## src/rtl/regfile_write_arbiter_if.sv

```systemverilog
// Request/grant bundle shared by all writers of the register file.
// The writers drive requests, addresses and data; the arbiter returns the one-hot grant.
interface regfile_write_arbiter_if #(
  parameter int NREQ  = 3,
  parameter int WIDTH = 64,
  parameter int ADDRW = 5
);
  logic [NREQ-1:0]       req;
  logic [NREQ*ADDRW-1:0] req_addr;
  logic [NREQ*WIDTH-1:0] req_data;
  logic [NREQ-1:0]       gnt;

  modport master (
    output req,
    output req_addr,
    output req_data,
    input  gnt
  );

  modport slave (
    input  req,
    input  req_addr,
    input  req_data,
    output gnt
  );
endinterface

```

## src/rtl/regfile_write_arbiter.sv

```systemverilog
// Round-robin arbiter for the single write port of the register file.
// The winning address and data are registered, then decoded into one-hot register enables.
// The top register (X31, the zero register) is granted and acknowledged, but it is never enabled.
module regfile_write_arbiter #(
  parameter int NREQ  = 3,
  parameter int WIDTH = 64,
  parameter int NREGS = 32,
  parameter int ADDRW = 5
) (
  input  logic                  clk,
  input  logic                  reset,
  regfile_write_arbiter_if.slave bus,
  input  logic                  freeze,
  output logic [NREGS-1:0]      wr_en,
  output logic [WIDTH-1:0]      wr_data,
  output logic                  busy
);

  localparam int PTRW = (NREQ > 1) ? $clog2(NREQ) : 1;
  localparam logic [ADDRW-1:0] ZERO_REG = ADDRW'(NREGS - 1);
  localparam logic [PTRW-1:0]  LAST_REQ = PTRW'(NREQ - 1);

  logic [PTRW-1:0]  ptr;
  logic             valid_q;
  logic [ADDRW-1:0] addr_q;
  logic [WIDTH-1:0] data_q;

  logic [PTRW-1:0]  winner;
  logic             found;
  logic [NREQ-1:0]  gnt_c;
  logic             accept;
  logic [ADDRW-1:0] sel_addr;
  logic [WIDTH-1:0] sel_data;
  int               idx;

  // Search for the first requester at or after ptr, wrapping around, and grant it unless frozen or in reset
  always_comb begin
    winner = '0;
    found  = 1'b0;
    idx    = 0;
    gnt_c  = '0;
    for (int k = 0; k < NREQ; k++) begin
      idx = (int'(ptr) + k) % NREQ;
      if (!found && bus.req[idx]) begin
        found  = 1'b1;
        winner = idx[PTRW-1:0];
      end
    end
    if (found && !reset && !freeze) begin
      gnt_c[winner] = 1'b1;
    end
  end

  assign bus.gnt = gnt_c;
  assign accept  = |gnt_c;

  // Select the granted requester's address and data lanes
  always_comb begin
    sel_addr = '0;
    sel_data = '0;
    for (int i = 0; i < NREQ; i++) begin
      if (gnt_c[i]) begin
        sel_addr = bus.req_addr[i*ADDRW +: ADDRW];
        sel_data = bus.req_data[i*WIDTH +: WIDTH];
      end
    end
  end

  // Output stage and pointer: capture the accepted write, advance past the winner
  always_ff @(posedge clk) begin
    if (reset) begin
      ptr     <= '0;
      valid_q <= 1'b0;
      addr_q  <= '0;
      data_q  <= '0;
    end else if (accept) begin
      valid_q <= 1'b1;
      addr_q  <= sel_addr;
      data_q  <= sel_data;
      ptr     <= (winner == LAST_REQ) ? '0 : winner + 1'b1;
    end else begin
      valid_q <= 1'b0;
    end
  end

  // One-hot decode.
  // Reset masks a write that is still pending in the output stage, so a reset discards the write.
  always_comb begin
    wr_en = '0;
    for (int k = 0; k < NREGS; k++) begin
      if (valid_q && !reset && (addr_q == k[ADDRW-1:0]) && (addr_q != ZERO_REG)) begin
        wr_en[k] = 1'b1;
      end
    end
  end

  assign wr_data = data_q;
  assign busy    = (|bus.req) || valid_q;

endmodule

```

## src/flat_wrapper.sv

```systemverilog
// flat-port wrapper written by rule: the top's interface ports become plain ports
module regfile_write_arbiter_flat 
#(
  parameter int NREQ  = 3,
  parameter int WIDTH = 64,
  parameter int NREGS = 32,
  parameter int ADDRW = 5
)
  (clk, reset, freeze, wr_en, wr_data, busy, bus_req, bus_req_addr, bus_req_data, bus_gnt);
  regfile_write_arbiter_if #(.NREQ(NREQ), .WIDTH(WIDTH), .ADDRW(ADDRW)) bus_i ();
  input  logic clk;
  input  logic reset;
  input  logic freeze;
  output logic [NREGS-1:0] wr_en;
  output logic [WIDTH-1:0] wr_data;
  output logic busy;
  input wire logic [$bits(bus_i.req)-1:0] bus_req;
  input wire logic [$bits(bus_i.req_addr)-1:0] bus_req_addr;
  input wire logic [$bits(bus_i.req_data)-1:0] bus_req_data;
  output wire logic [$bits(bus_i.gnt)-1:0] bus_gnt;
  assign bus_i.req = bus_req;
  assign bus_i.req_addr = bus_req_addr;
  assign bus_i.req_data = bus_req_data;
  assign bus_gnt = bus_i.gnt;
  regfile_write_arbiter #(.NREQ(NREQ), .WIDTH(WIDTH), .NREGS(NREGS), .ADDRW(ADDRW)) u_core (.clk(clk), .reset(reset), .bus(bus_i), .freeze(freeze), .wr_en(wr_en), .wr_data(wr_data), .busy(busy));
endmodule
```

## config.mk

```make
export PLATFORM = ihp-sg13g2
export DESIGN_NAME = regfile_write_arbiter_flat
export DESIGN_NICKNAME = d
export VERILOG_FILES = /design/src/rtl/regfile_write_arbiter_if.sv /design/src/rtl/regfile_write_arbiter.sv /design/src/flat_wrapper.sv
export SDC_FILE = /design/constraint.sdc
export NUM_CORES = 1
export LEC_CHECK = 0
export ABC_CLOCK_PERIOD_IN_PS = 1830
export BUFFER_PORTS_ARGS = -buffer_cell sg13g2_buf_2
export CAP_MARGIN = 0
export CORE_MARGIN = 20
export CORE_UTILIZATION = 52
export CTS_CLUSTER_DIAMETER = 40
export DETAILED_ROUTE_END_ITERATION = 7
export GPL_TIMING_DRIVEN = 0
export PLACE_DENSITY = 0.88
export SYNTH_ARGS = -nofsm -noshare
export SYNTH_HDL_FRONTEND = slang
export SYNTH_SLANG_ARGS = --single-unit
export TNS_END_PERCENT = 100
```

## constraint.sdc

```tcl
create_clock -name clk -period 1.83 [get_ports clk]
set_clock_uncertainty 0.05 [all_clocks]
set_input_delay 0.0915 -clock clk [delete_from_list [all_inputs] [get_ports clk]]
set_output_delay 0.0915 -clock clk [all_outputs]
set_load 0.02 [all_outputs]
```

## ihp-sg13g2_excerpts/config.mk

```make
# Excerpt of ihp-sg13g2/config.mk
# A value set with ?= is a default, which the design's own settings replace.
export DONT_USE_CELLS += \
sg13g2_lgcp_1 \
sg13g2_sighold \
sg13g2_slgcp_1 \
sg13g2_dfrbp_2
export MIN_ROUTING_LAYER    ?= Metal2
export MAX_ROUTING_LAYER    ?= Metal5
```

## ihp-sg13g2_excerpts/tech.lef

```lef
# Excerpt of ihp-sg13g2/lef/sg13g2_tech.lef
LAYER Metal1
  TYPE ROUTING ;
  DIRECTION HORIZONTAL ;
  PITCH 0.42 ;
  WIDTH 0.16 ;
END Metal1
LAYER Metal2
  TYPE ROUTING ;
  DIRECTION VERTICAL ;
  PITCH 0.48 ;
  WIDTH 0.20 ;
END Metal2
LAYER Metal3
  TYPE ROUTING ;
  DIRECTION HORIZONTAL ;
  PITCH 0.42 ;
  WIDTH 0.20 ;
END Metal3
LAYER Metal4
  TYPE ROUTING ;
  DIRECTION VERTICAL ;
  PITCH 0.48 ;
  WIDTH 0.20 ;
END Metal4
LAYER Metal5
  TYPE ROUTING ;
  DIRECTION HORIZONTAL ;
  PITCH 0.42 ;
  WIDTH 0.20 ;
END Metal5
# Excerpt of ihp-sg13g2/lef/sg13g2_stdcell.lef
SITE CoreSite
  CLASS CORE ;
  SIZE 0.48 BY 3.78 ;
END CoreSite
```

## ihp-sg13g2_excerpts/setRC.tcl

```tcl
# Excerpt of ihp-sg13g2/setRC.tcl
# Resistance in kohm and capacitance in pF, per um of wire. Final timing uses extracted values instead.
set_layer_rc -layer Metal2 -resistance 2.53519E-03 -capacitance 1.69121E-04
set_layer_rc -layer Metal3 -resistance 1.54329E-03 -capacitance 1.82832E-04
set_layer_rc -layer Metal4 -resistance 6.31424E-04 -capacitance 1.66454E-04
set_layer_rc -layer Metal5 -resistance 6.84051E-04 -capacitance 8.57431E-05
set_wire_rc -signal -resistance 2.07259E-03 -capacitance 1.73072E-04
set_wire_rc -clock -resistance 2.48603E-03 -capacitance 1.44812E-04
```

## ihp-sg13g2_excerpts/cells.lib

```liberty
/* Parts of the Liberty data used for synthesis and timing (excerpt, values as in the source). It
   holds, for a selection of cell families, the type with the most total area after synthesis (run
   1). It also covers part of the worst setup path after synthesis (run 1). Delay tables are given
   for some arcs of that path, cut to the rows and columns near its slews and loads. Where several
   tables fit an arc's edges, the slowest sets its delay; tables that set no delay on this path are
   left out. Other cells, attributes and tables are omitted. */
/* ihp-sg13g2/lib/sg13g2_stdcell_typ_1p20V_25C.lib */
library (sg13g2_stdcell_typ_1p20V_25C) {
  delay_model : table_lookup;
  capacitive_load_unit (1,pf);
  leakage_power_unit : "1pW";
  time_unit : "1ns";
  voltage_unit : "1V";
  nom_temperature : 25;
  nom_voltage : 1.2;
  operating_conditions (sg13g2_stdcell_typ_1p20V_25C) {
    process : 1;
    temperature : 25;
    voltage : 1.2;
  }
  lu_table_template (TIMING_DELAY_7x7ds1) {
    variable_1 : input_net_transition;
    variable_2 : total_output_net_capacitance;
  }
  cell (sg13g2_a21o_1) {
    area : 12.7008;
    pin (X) {
      direction : "output";
      function : "((A1*A2)+B1)";
      max_capacitance : 0.3;
      timing () {
        related_pin : "A1";
        timing_sense : positive_unate;
        timing_type : combinational;
        when : "!B1";
        cell_fall (TIMING_DELAY_7x7ds1) {
          index_1 ("0.0186, 0.0966");
          index_2 ("0.001, 0.0234");
          values ( \
            "0.0920313, 0.15567", \
            "0.121914, 0.18623" \
          );
        }
      }
    }
    pin (A1) {
      direction : "input";
      capacitance : 0.00271758;
    }
    pin (A2) {
      direction : "input";
      capacitance : 0.00280734;
    }
    pin (B1) {
      direction : "input";
      capacitance : 0.00263163;
    }
  }
  cell (sg13g2_a221oi_1) {
    area : 14.5152;
    cell_leakage_power : 157.856;
    pin (Y) {
      direction : "output";
      function : "!((A1*A2)+(B1*B2)+C1)";
      max_capacitance : 0.3;
      timing () {
        related_pin : "B1";
        timing_sense : negative_unate;
        timing_type : combinational;
        when : "(A1 * !A2 * B2 * !C1)";
        cell_rise (TIMING_DELAY_7x7ds1) {
          index_1 ("0.0186, 0.0966");
          index_2 ("0.001, 0.0234");
          values ( \
            "0.0954356, 0.296232", \
            "0.122105, 0.32595" \
          );
        }
        cell_fall (TIMING_DELAY_7x7ds1) {
          index_1 ("0.0186, 0.0966");
          index_2 ("0.001, 0.0234, 0.039");
          values ( \
            "0.0456987, 0.140543, 0.204977", \
            "0.0772352, 0.182867, 0.247744" \
          );
        }
      }
    }
    pin (A1) {
      direction : "input";
      capacitance : 0.00296655;
    }
    pin (A2) {
      direction : "input";
      capacitance : 0.00300247;
    }
    pin (B1) {
      direction : "input";
      capacitance : 0.00292453;
    }
    pin (B2) {
      direction : "input";
      capacitance : 0.00302059;
    }
    pin (C1) {
      direction : "input";
      capacitance : 0.0028559;
    }
  }
  cell (sg13g2_buf_16) {
    area : 45.36;
    pin (X) {
      direction : "output";
      function : "A";
      max_capacitance : 4.8;
      timing () {
        related_pin : "A";
        timing_sense : positive_unate;
        timing_type : combinational;
        cell_fall (TIMING_DELAY_7x7ds1) {
          index_1 ("0.0186, 0.0966");
          index_2 ("0.001, 0.3744, 0.624");
          values ( \
            "0.0631229, 0.12956, 0.165312", \
            "0.100157, 0.167888, 0.203552" \
          );
        }
      }
    }
    pin (A) {
      direction : "input";
      capacitance : 0.0170499;
    }
  }
  cell (sg13g2_buf_8) {
    area : 23.5872;
    cell_leakage_power : 692.69;
    pin (X) {
      direction : "output";
      function : "A";
      max_capacitance : 2.4;
      timing () {
        related_pin : "A";
        timing_sense : positive_unate;
        timing_type : combinational;
        cell_rise (TIMING_DELAY_7x7ds1) {
          index_1 ("0.0186, 0.0966, 0.174, 0.3294, 0.6408");
          index_2 ("0.001, 0.1872");
          values ( \
            "0.0558704, 0.128711", \
            "0.0936785, 0.167695", \
            "0.118276, 0.194256", \
            "0.153844, 0.234287", \
            "0.202884, 0.292883" \
          );
        }
      }
    }
    pin (A) {
      direction : "input";
      capacitance : 0.00856578;
    }
  }
  cell (sg13g2_dfrbpq_1) {
    area : 48.9888;
    cell_leakage_power : 510.516;
    pin (Q) {
      direction : "output";
      function : "IQ";
      max_capacitance : 0.3;
      timing () {
        related_pin : "CLK";
        timing_sense : non_unate;
        timing_type : rising_edge;
        cell_fall (TIMING_DELAY_7x7ds1) {
          index_1 ("0.0186, 0.0966");
          index_2 ("0.001, 0.0234");
          values ( \
            "0.154285, 0.209118", \
            "0.191894, 0.246853" \
          );
        }
      }
    }
    pin (CLK) {
      direction : "input";
      capacitance : 0.00276968;
    }
    pin (D) {
      direction : "input";
      capacitance : 0.00141962;
    }
    pin (RESET_B) {
      direction : "input";
      capacitance : 0.00508666;
    }
    ff (IQ,IQN) {
      clear : "RESET_B'";
      clocked_on : "CLK";
      next_state : "D";
    }
  }
  cell (sg13g2_nor2b_1) {
    area : 9.072;
    cell_leakage_power : 130.258;
    pin (Y) {
      direction : "output";
      function : "!(A+!B_N)";
      max_capacitance : 0.3;
    }
    pin (A) {
      direction : "input";
      capacitance : 0.00292348;
    }
    pin (B_N) {
      direction : "input";
      capacitance : 0.00226593;
    }
  }
}
```

### Cells and area after synthesis (run 1), for the excerpt's cell types

Cells by type:

| cell type | number | total area (um^2) |
|---|---|---|
| dfrbpq_1 | 72 | 3,527.2 |
| a221oi_1 | 140 | 2,032.1 |
| buf_8 | 46 | 1,085.0 |
| nor2b_1 | 71 | 644.1 |
| buf_16 | 3 | 136.1 |
| a21o_1 | 1 | 12.7 |
| types not in the excerpt (21) | 298 | 2,251.6 |
| total | 631 | 9,688.9 |

### Cell delays on the worst setup path before layout (run 1)

No wires, ideal clock.

| launch | value |
|---|---|
| path kind | flip-flop to flip-flop |
| clock arrival at the launching flip-flop | 0.0000 ns |

Arc by arc:

| cell type | timing arc | edges | input transition (ns) | fanout | load capacitance (pF) | arc delay (ns) |
|---|---|---|---|---|---|---|
| dfrbpq_1 | CLK to Q | rise to fall | 0.0000 | 1 | 0.0168 | 0.1839 |
| buf_16 | A to X | fall to fall | 0.0597 | 7 | 0.0217 | 0.0864 |
| a21o_1 | A1 to X | fall to fall | 0.0215 | 1 | 0.0029 | 0.0986 |
| a221oi_1 | B1 to Y | fall to rise | 0.0272 | 1 | 0.0087 | 0.1676 |
| buf_8 | A to X | rise to rise | 0.1773 | 8 | 0.0639 | 0.1447 |
| buf_8 | A to X | rise to rise | 0.0508 | 10 | 0.0292 | 0.0826 |
| a221oi_1 | B1 to Y | rise to fall | 0.0294 | 1 | 0.0029 | 0.0584 |
| a221oi_1 | B1 to Y | fall to rise | 0.0654 | 1 | 0.0014 | 0.1151 |

| end of the path | value |
|---|---|
| data arrival time | 0.9373 ns |
| required time | 1.6420 ns |
| path slack | 0.7048 ns |

==> flow_summary_export.csv, run 1 <==
group,metric,value,unit
grt,grt_pass1_wl,69.9,mm
clocking,clock_sink_count,72,
timing,timing.hold.ws,-0.0144,ns
placed_design,dp_slack,-0.152,ns
cells_and_area,fillers,338,
yosys,synthDistinctLibCells,27,
yosys,yosysSeqAreaShare,36.4,%
critical_path,cp_cell_sequence,"buf_16 -> a21o_1 -> a221oi_1 -> buf_8 -> buf_2 -> buf_1 -> buf_8 -> buf_1 -> a221oi_1 -> a221oi_1",
timing,clock.fmax,531,MHz
hold_path,hold_end,"u_core.wr_data[4]",
pwr,ir_drop,5810,µV
yosys,synthTopCellsByCount,"140 x a221oi_1, 79 x nand2_1, 74 x inv_1",
floorplanning,io_pins,313,
hold_path,hold_path.class,"in2reg",
yosys,synth_top_area_cell,"dfrbpq_1",
cells_and_area,multi_input_area,4360,µm²
floorplanning,core_area,18000,µm²
floorplanning,start_util,53.7,%
cells_and_area,instances_no_fill,1295,
yosys,synth-main-ff-cell,"dfrbpq_1",
job,cap_viol_max_count,0,
yosys,yosysTopAreaCellShare,36.4,%
placed_design,io_buffers,310,
grt,antenna_found_initial,0,
pwr,power_frac_seq,47.4,%
clocking,clk_pin_slew,0.04,ns
yosys,synthTopCellsByArea,"dfrbpq_1 36%, a221oi_1 21%, buf_8 11%, nor2b_1 6.6%, o21ai_1 6.6%",
critical_path,crit_arrival,2.01,ns
critical_path,worstSetupStartpointType,"flip-flop",
critical_path,worst-path-max-fanout,8,
hold_path,hp-start,"bus_req_data[4]",
clocking,htree_num_levels,4,
clocking,clk_latency,0.34,ns
yosys,syn_avg_cell_area,15.4,µm²
cells_and_area,antenna_cells,0,
routing,viasPerCell,7.33,
timing,hold_violations,2,
critical_path,rr_worst_depth,10,
cells_and_area,syn_to_final_growth,76.5,%
placed_design,gp_congestion,0.623,
cells_and_area,regArea,3530,µm²
pwr,power.switching,1.29,mW
critical_path,reg2reg_from,"u_core.ptr[1]",
critical_path,cp-end-kind,"flip-flop",
cells_and_area,layout.nets,1502,
floorplanning,rows,35,
routing,dr_wl_metal3,19.3,mm
grt,grt_pass1_vias,8448,
timing,finalSetupViolations,4,
pwr,switching_share,26.1,%
critical_path,slowest_delay,0.21,ns
timing,period_minus_slack,1.88,ns
placed_design,placed_cell_area,13400,µm²
cells_and_area,post-route-util,94.8,%
routing,wl_metal2,22.1,mm
critical_path,critPathSlowestCell,"dfrbpq_1",
routing,ant_nets,0,
critical_path,worst_ep_required_time,1.96,ns
yosys,ys_warn_count,1,
routing,drt_iter0_markers,1298,
pwr,power_frac_clock,24.6,%
hold_path,worstHoldPathCells,3,
pwr,internal_power,3.64,mW
timing,period_share,103,%
critical_path,path_class,"reg2reg",
routing,vias,9488,
critical_path,cp-startpoint,"u_core.ptr[1]",
yosys,ys_ff_latch,72,
routing,drcViolationCount,0,
clocking,cts_made_buffers,17,
critical_path,rrSetupSlack,-0.05,ns
routing,wl_metal4,12.1,mm
timing,worst_slew_margin_rel,85.4,%
cells_and_area,drive_above_1_share,30.8,%
run_status,outcome,"finished, violations left",
grt,grt_max_degree,17,
run_status,violations,"hold timing, fanout limit, setup timing",
timing,finalMaxSlewViolations,0,
clocking,cts_tree,"done",
yosys,synth_area,9690,µm²
placed_design,dp_hpwl,26.3,mm
yosys,synth_cells,631,
clocking,cts_root_buffer,"buf_4",
critical_path,cpMostUsedCell,"a221oi_1",
floorplanning,die_h,177,µm
placed_design,dp.cells,1071,
pwr,pwr-share-comb,27.9,%
routing,drt-total-wl,54.0,mm
timing,worst_pin_slew,0.365,ns
grt,grtUsageTotal,20.7,%
floorplanning,dieArea,31200,µm²
routing,routedWlPerCell,41.7,µm
floorplanning,n_tap_cell,0,
pwr,totalPowerFinal,4.93,mW
yosys,yosysMostFrequentCell,"a221oi_1",
timing,postLayoutSetupSlackWorst,-0.0525,ns
timing,finalSetupTns,-0.131,ns
routing,drtPass1Iterations,5,
pwr,p_leak,294,nW
grt,grt_overflow_total,0,
pwr,cellPowerDensity,288,nW/µm²
critical_path,rr_endpoint,"u_core.wr_data[56]",
floorplanning,die-width,177,µm
clocking,cts_buffer_depth,2,
cells_and_area,final_cell_area,17100,µm²
timing,drv_fanout,1,
[final cells by class]
cell class / instances / area share, %
Timing Repair Buffer: 568 / 37.8
Multi-Input combinational cell: 417 / 25.5
Sequential cell: 72 / 20.6
Buffer: 66 / 8.07
Tie cell: 73 / 3.10
Inverter: 74 / 2.36
Clock buffer: 17 / 2.29
Clock inverter: 8 / 0.255
[routing by layer]
layer / global-route usage, % / vias to the layer above / share of wire, %
Metal1: - / 3590 / -
Metal3: 25.8 / 1404 / 36
Metal5: 0.0227 / - / 0.99
Metal2: 52.6 / 4426 / 41
Metal4: 8.93 / 68 / 22
[repair_timing]
item / CTS / global route
endpoints found under the hold margin: 72 / 6
gates resized for setup: 0 / 18
hold buffers: 188 / 9
setup buffers: 0 / 13
endpoints found under the setup margin: 0 / 22
[cells in the final DEF, fill, tap and decap left out, types with 2 or more instances in the layout]
master,n
a221oi_1,140
and2_1,5
buf_1,65
buf_16,3
buf_2,323
buf_4,8
buf_8,65
dfrbpq_1,72
dlygate4sd2_1,3
dlygate4sd3_1,184
inv_1,82
nand2_1,79
nand2b_1,4
nand3_1,2
nor2_1,36
nor2b_1,71
o21ai_1,70
or2_1,2
tiehi,72
[power groups by stage]
stage          logic (mW)  clock network [mW]  registers (mW)
2_1_floorplan       0.460                   0            2.40
3_3_place_gp        0.878                   0            2.33
3_5_place_dp        0.930                   0            2.34
4_1_cts              1.19                1.15            2.32
5_1_grt              1.42                1.26            2.34
6_report             1.38                1.21            2.34
[flip-flops by register name, summed over array words and instances (netlist names)]
| name | flops |
|---|---|
| u_core.valid_q | 1 |
| u_core.wr_data | 64 |
| u_core.ptr | 2 |
| u_core.addr_q | 5 |
[kinds of logic (layout without fill, tap and decap cells)]
| logic type | Yosys count | count (layout) | share of synthesized area [%] |
|---|---|---|---|
| compound gates | 213 | 213 | 27.9 |
| xor+xnor | 1 | 1 | 0.150 |
| buf+inv | 140 | 733 | 18.4 |
| flops | 72 | 72 | 36.4 |
| mux | 1 | 1 | 0.187 |
| other cells | 2 | 73 | 0.150 |
| simple gates | 202 | 202 | 16.8 |
[worst max-delay path by stage]
stage                     slack (ns)                  to  cells after the start
after global routing           -0.13  u_core.wr_data[53]                     10
after CTS                       0.02    u_core.addr_q[4]                      9
final                          -0.05  u_core.wr_data[56]                     10
after floorplan                 0.70    u_core.addr_q[0]                      7
after detailed placement       -0.15  u_core.wr_data[18]                     10
after global placement          0.60    u_core.addr_q[4]                      7
[critical path, delay by kind of cell (launching register included)]
kind / cells / cell delay (ns)
buffers and inverters: 6 / 0.78
flip-flops: 1 / 0.21
AO/OA/AOI/OAI: 4 / 0.69
No activity file was read; power rests on OpenSTA's default activity.
==> inputs of run 2 (changes only) <==
--- a/config.mk
+++ b/config.mk
@@ -5,16 +5,17 @@
 export SDC_FILE = /design/constraint.sdc
 export NUM_CORES = 1
 export LEC_CHECK = 0
+export ABC_AREA = 1
 export ABC_CLOCK_PERIOD_IN_PS = 1830
 export BUFFER_PORTS_ARGS = -buffer_cell sg13g2_buf_2
 export CAP_MARGIN = 0
+export CORE_ASPECT_RATIO = 1.1
 export CORE_MARGIN = 20
-export CORE_UTILIZATION = 52
+export CORE_UTILIZATION = 54
 export CTS_CLUSTER_DIAMETER = 40
 export DETAILED_ROUTE_END_ITERATION = 7
 export GPL_TIMING_DRIVEN = 0
-export PLACE_DENSITY = 0.88
+export PLACE_DENSITY = 0.89
 export SYNTH_ARGS = -nofsm -noshare
 export SYNTH_HDL_FRONTEND = slang
 export SYNTH_SLANG_ARGS = --single-unit
-export TNS_END_PERCENT = 100
==> run 2 against run 1 <==
- the flow finishes with violations (fanout limit)
- combinational power is essentially flat
- hold slack gained 0.025 ns
- power grew 15%
- first-iteration DRC count shrank 60%
- utilization shrank 13 points
- critical path depth grew 5
- cell area shrank 8.1%
==> flow_summary_export.csv, run 2 <==
group,metric,value,unit
routing,drt_iter0_markers,522,
grt,grt_overflow_total,0,
cells_and_area,final_cell_mix,"322 x buf_2, 150 x nand3_1, 112 x nor2_1",
critical_path,worstSetupStartpointType,"flip-flop",
pwr,cellPowerDensity,362,nW/µm²
critical_path,worst-path-max-fanout,8,
clocking,clk_latency,0.29,ns
timing,worst_pin_slew,0.233,ns
yosys,synth-main-ff-cell,"dfrbpq_1",
grt,grt_pass1_vias,7042,
critical_path,path_class,"reg2out",
yosys,yosysMostFrequentCell,"nand3_1",
routing,routedWlPerCell,27.5,µm
cells_and_area,antenna_cells,0,
clocking,cts_tree,"done",
timing,timing.hold.ws,0.0108,ns
cells_and_area,final_common_cell,"buf_2",
routing,drtPass1Iterations,4,
routing,ant_nets,0,
cells_and_area,syn_to_final_growth,48.5,%
timing,clock.fmax,563,MHz
floorplanning,dieArea,32400,µm²
floorplanning,rows,38,
cells_and_area,layout.nets,1487,
routing,viasPerCell,5.51,
timing,finalMaxSlewViolations,0,
floorplanning,n_tap_cell,0,
cells_and_area,fillers,815,
timing,period_share,97.1,%
floorplanning,die_h,187,µm
placed_design,dp_hpwl,28.7,mm
timing,worst_slew_margin_rel,90.7,%
grt,grt_max_degree,17,
floorplanning,start_util,55.4,%
hold_path,hold_path.class,"in2reg",
critical_path,worst_ep_required_time,1.69,ns
cells_and_area,drive_above_1_share,40.6,%
pwr,pwr-share-comb,24.9,%
yosys,yosysTopAreaCellShare,33.3,%
clocking,cts_made_buffers,17,
routing,vias,7051,
yosys,syn_avg_cell_area,13.5,µm²
clocking,clk_pin_slew,0.03,ns
yosys,ys_ff_latch,72,
pwr,p_leak,352,nW
timing,period_minus_slack,1.78,ns
critical_path,critPathSlowestCell,"dfrbpq_2",
placed_design,io_buffers,310,
timing,finalSetupViolations,0,
yosys,synth_top_area_cell,"dfrbpq_1",
clocking,cts_root_buffer,"buf_8",
placed_design,dp_slack,-0.195,ns
job,cap_viol_max_count,0,
critical_path,cpMostUsedCell,"buf_16",
critical_path,crit_buf_inv,8,
critical_path,cp-end-kind,"output pin",
floorplanning,io_pins,313,
placed_design,dp.cells,1226,
floorplanning,die-width,173,µm
pwr,totalPowerFinal,5.68,mW
routing,dr_wl_metal3,14.3,mm
yosys,synthDistinctLibCells,26,
yosys,yosysSeqAreaShare,33.3,%
critical_path,rrSetupSlack,0.09,ns
pwr,ir_drop,18700,µV
cells_and_area,largest_reg_flops,64,
timing,drv_fanout,1,
yosys,ys_warn_count,1,
routing,wl_metal4,2.70,mm
yosys,synthTopCellsByArea,"dfrbpq_1 33%, nand3_1 13%, nor2_1 7.9%, nor2b_2 7.4%, nand2_1 6.7%",
grt,grt_pass1_wl,51.4,mm
pwr,internal_power,4.34,mW
yosys,synth_cells,784,
routing,wl_metal2,18.2,mm
clocking,clock_sink_count,72,
timing,postLayoutSetupSlackWorst,0.0531,ns
critical_path,cp_cell_sequence,"buf_16 -> xor2_1 -> buf_2 -> nor2_2 -> nor2_2 -> nand2_2 -> nor3_2 -> nor2b_2 -> buf_8 -> buf_16 -> buf_16 -> nand3_1 -> buf_4 -> inv_2 -> buf_8",
grt,grtUsageTotal,14.4,%
critical_path,slowest_delay,0.20,ns
timing,hold_violations,0,
yosys,synth_area,10600,µm²
yosys,synthTopCellsByCount,"150 x nand3_1, 115 x nor2_1, 97 x nand2_1",
pwr,power_frac_clock,33.2,%
critical_path,crit_arrival,1.64,ns
run_status,outcome,"finished, violations left",
critical_path,crit_family,"buffers and inverters",
cells_and_area,instances_no_fill,1280,
timing,finalSetupTns,0,ns
clocking,htree_num_levels,4,
placed_design,gp_congestion,0.615,
routing,drt-total-wl,35.2,mm
floorplanning,core_area,19100,µm²
pwr,power.switching,1.34,mW
grt,antenna_found_initial,0,
pwr,power_frac_seq,41.9,%
run_status,violations,"fanout limit",
pwr,switching_share,23.6,%
timing,grt_setup_unrepaired,"true",
clocking,cts_buffer_depth,2,
routing,drcViolationCount,0,
run 2: cell count changes in the layout (fill, tap and decap cells not counted), sizes merged, moves of 54 or more:
cell,previous run,this run
dlygate4sd3,184,22
nor2,36,146
a221oi,140,0
o21ai,70,3
inv,82,28
nand3,2,150
a21oi,1,72
run 2: layer usage:
layer | track usage (%) | share of wire, % | up-vias
Metal5 | 0 | 0 | -
Metal2 | 38.3 | 52 | 3175
Metal1 | - | - | 3536
Metal4 | 1.59 | 7.7 | 0
Metal3 | 20.6 | 41 | 340
run 2: worst paths after layout:
check	cells after the start	from	end
max reg2reg	18	u_core.ptr[1]	u_core.wr_data[25]
min reg2reg	2	u_core.wr_data[63]	u_core.wr_data[63]
min	4	bus_req_data[36]	u_core.wr_data[36]
max	15	u_core.ptr[0]	bus_gnt[0]
run 2: cells by family (layout without fill, tap and decap cells):
| group | count (synthesis) | in the layout | synth area share, % |
|---|---|---|---|
| AND/OR/NAND/NOR | 511 | 511 | 43.6 |
| flip-flops | 72 | 72 | 33.3 |
| XOR/XNOR | 2 | 2 | 0.274 |
| AO/OA/AOI/OAI | 107 | 107 | 10.4 |
| buffers and inverters | 90 | 515 | 12.2 |
| other | 2 | 73 | 0.137 |
run 2: layout make-up:
type                    count  area [µm²]  share of cell area (%)
plain buffers              70        1180                    7.50
repair buffers            400        3810                    24.2
flip-flops and latches     72        3530                    22.5
inverters                  20         116                   0.739
clock buffers              17         749                    4.77
multi-input cells         620        5760                    36.7
clock inverters             8        43.5                   0.277
tie cells                  73         530                    3.37
run 2: through the flow:
| stage | util [%] | area [µm²] |
|---|---|---|
| after detailed placement | 75.1 | 14400 |
| after global routing | 82.3 | 15700 |
| after floorplan | - | 11100 |
| after global placement | 72.8 | 13900 |
| after CTS | 81.6 | 15600 |
| final | 82.3 | 15700 |
run 2: worst min-delay path: cells and delay by family:
kind,cells,cell delay [ns]
buf+inv,1,0.06
simple gates,3,0.16
run 2: repair_timing:
item	4_1_cts	5_1_grt
setup buffers	4	3
setup endpoints to repair	33	27
hold buffers	21	1
pin swaps	2	3
resized for setup	15	12
hold endpoints to repair	21	1
gates cloned	0	0
run 2: power by group through the flow:
stage / clock, mW / combinational [mW] / sequential (mW)
after detailed placement: 0 / 1.31 / 2.40
after CTS: 1.90 / 1.36 / 2.38
after global routing: 1.96 / 1.51 / 2.39
after global placement: 0 / 1.23 / 2.39
final: 1.88 / 1.41 / 2.38
after floorplan: 0 / 0.726 / 2.47
==> inputs of run 3 (changes only) <==
--- a/config.mk
+++ b/config.mk
@@ -12,6 +12,7 @@
 export CORE_ASPECT_RATIO = 1.1
 export CORE_MARGIN = 20
 export CORE_UTILIZATION = 54
+export CTS_BUF_LIST = sg13g2_buf_16
 export CTS_CLUSTER_DIAMETER = 40
 export DETAILED_ROUTE_END_ITERATION = 7
 export GPL_TIMING_DRIVEN = 0
==> run 3 against run 2 <==
- the flow still finishes with violations (fanout limit)
- global-route usage down 0.36 points
- sequential power about the same
- count of clock-buffer cells in the layout stayed put
- largest cell class unchanged
- largest power group unchanged
- highest routed layer is now Metal5
==> flow_summary_export.csv, run 3 (same netlist as run 2, synthesis figures left out) <==
group,metric,value,unit
timing,worst_slew_margin_rel,90.6,%
grt,grt_use_metal4,0.838,%
cells_and_area,drive_above_1_share,41.3,%
grt,grtUsageTotal,14.1,%
clocking,cts_root_buffer,"buf_16",
routing,drcViolationCount,0,
placed_design,placed_cell_area,14400,µm²
critical_path,crit_arrival,1.79,ns
critical_path,critPathSlowestCell,"dfrbpq_2",
clocking,clock_sink_count,72,
cells_and_area,layout.nets,1467,
run_status,violations,"fanout limit",
critical_path,worst_ep_required_time,1.87,ns
timing,drv_fanout,1,
floorplanning,die_h,187,µm
timing,worst_pin_slew,0.236,ns
critical_path,crit_family,"simple AND/OR/NAND/NOR gates",
floorplanning,io_pins,313,
routing,drtPass1Iterations,5,
grt,metal2_usage,37.7,%
cells_and_area,antenna_cells,0,
routing,viasPerCell,5.43,
floorplanning,rows,38,
critical_path,path_class,"reg2reg",
cells_and_area,final_cell_area,15400,µm²
clocking,cts_made_buffers,17,
cells_and_area,largest_reg_flops,64,
grt,gr-max-usage-layer,"Metal2",
timing,hold_violations,0,
critical_path,cp_cell_sequence,"buf_16 -> inv_2 -> nand3_1 -> inv_1 -> nor2_1 -> nand2_1 -> nor2_2 -> nand3_1 -> nand2_2 -> buf_8 -> buf_16 -> buf_4 -> buf_16 -> buf_4 -> nand3_1 -> nand2_2 -> nor2_2 -> nor2b_2",
routing,drt_iter0_markers,478,
timing,clock.fmax,574,MHz
clocking,cts_buffer_depth,2,
cells_and_area,post-route-util,80.5,%
hold_path,hold_path.class,"in2reg",
floorplanning,n_tap_cell,0,
timing,finalMaxSlewViolations,0,
clocking,clk_pin_slew,0.02,ns
floorplanning,die-width,173,µm
clocking,cts_tree,"done",
clocking,clk_latency,0.21,ns
cells_and_area,syn_to_final_growth,45.3,%
floorplanning,core_area,19100,µm²
routing,ant_nets,0,
cells_and_area,final_common_cell,"buf_2",
placed_design,io_buffers,310,
routing,routedWlPerCell,27.3,µm
critical_path,worst-path-max-fanout,8,
cells_and_area,final_cell_mix,"323 x buf_2, 150 x nand3_1, 111 x nor2_1",
grt,grt_pass1_vias,6874,
grt,antenna_found_initial,0,
pwr,cellPowerDensity,369,nW/µm²
grt,grt_overflow_total,0,
run_status,outcome,"finished, violations left",
critical_path,slowest_delay,0.20,ns
placed_design,dp_hpwl,28.7,mm
grt,grt_max_degree,17,
timing,finalSetupViolations,0,
timing,period_share,95.3,%
floorplanning,start_util,55.4,%
grt,grt_pass1_wl,50.1,mm
routing,vias,6844,
routing,drt-total-wl,34.4,mm
grt,use_metal3,20.4,%
pwr,ir_drop,18500,µV
floorplanning,dieArea,32400,µm²
critical_path,worstSetupStartpointType,"flip-flop",
critical_path,cp-end-kind,"flip-flop",
placed_design,gp_congestion,0.615,
timing,period_minus_slack,1.74,ns
clocking,htree_num_levels,4,
critical_path,crit_buf_inv,8,
pwr,p_leak,361,nW
job,cap_viol_max_count,0,
==> run 3: cell types whose count changed in the layout (fill, tap and decap cells not counted), sizes merged <==
cell / change
dlygate4sd3: -20
==> run 3: timing repair <==
item                                    CTS  global route
cloned                                    0             0
endpoints found under the hold margin     1             0
resized for setup                        12            14
setup buffers                             4             3
pin swaps                                 1             5
hold buffers                              2             0
endpoints found under the setup margin   33            48
==> run 3: power by group <==
group	switching [mW]	internal, mW
combinational	0.708	0.664
sequential	0.0575	2.33
clock	0.570	1.35
total	1.34	4.34
==> run 3: through the flow <==
stage / setup slack (ns) / hold slack, ns / cells / setup TNS (ns) / power, mW
detailed placement: -0.195 / 0.227 / 1226 / -5.93 / 3.71
finish: 0.0869 / 0.0796 / 1260 / 0 / 5.68
global route: -0.00456 / 0.0698 / 1260 / -0.0119 / 5.86
floorplan: 0.446 / 0.201 / 855 / 0 / 3.20
CTS: 0.0234 / 0.0583 / 1257 / 0 / 5.65
global placement: 0.297 / 0.226 / 1165 / 0 / 3.62
==> run 3: layout make-up <==
| cell class | instances | area (µm²) |
|---|---|---|
| inverters | 20 | 114 |
| clock inverters | 8 | 43.5 |
| fillers | 869 | 3720 |
| repair buffers | 380 | 3450 |
| clock buffers | 17 | 771 |
| multi-input cells | 620 | 5760 |
| plain buffers | 70 | 1180 |
| tie cells | 73 | 530 |
| flip-flops and latches | 72 | 3530 |
==> run 3: final timing paths <==
| path | from | end | slack (ns) | cells after the start |
|---|---|---|---|---|
| setup / recovery | u_core.ptr[0] | u_core.wr_data[18] | 0.09 | 18 |
| hold / removal | bus_req_data[40] | u_core.wr_data[40] | 0.08 | 4 |
| setup reg to reg | u_core.ptr[0] | u_core.wr_data[18] | 0.09 | 18 |
| hold reg to reg | u_core.wr_data[32] | u_core.wr_data[32] | 0.26 | 2 |
==> run 3: worst register-to-register path: stages (launching register included) <==
cell and delay (ns):
dfrbpq_2 0.20, buf_16 0.08, inv_2 0.05, nand3_1 0.05, inv_1 0.06, nor2_1 0.06, nand2_1 0.08, nor2_2 0.08
nand3_1 0.12, nand2_2 0.06, buf_8 0.09, buf_16 0.07, buf_4 0.12, buf_16 0.09, buf_4 0.11, nand3_1 0.12
nand2_2 0.05, nor2_2 0.04, nor2b_2 0.04
==> run 3: per-layer routing <==
| layer | vias up | routed length (µm) |
|---|---|---|
| Metal1 | 3492 | - |
| Metal3 | 263 | 14100 |
| Metal5 | - | 57 |
| Metal4 | 5 | 1990 |
| Metal2 | 3084 | 18300 |
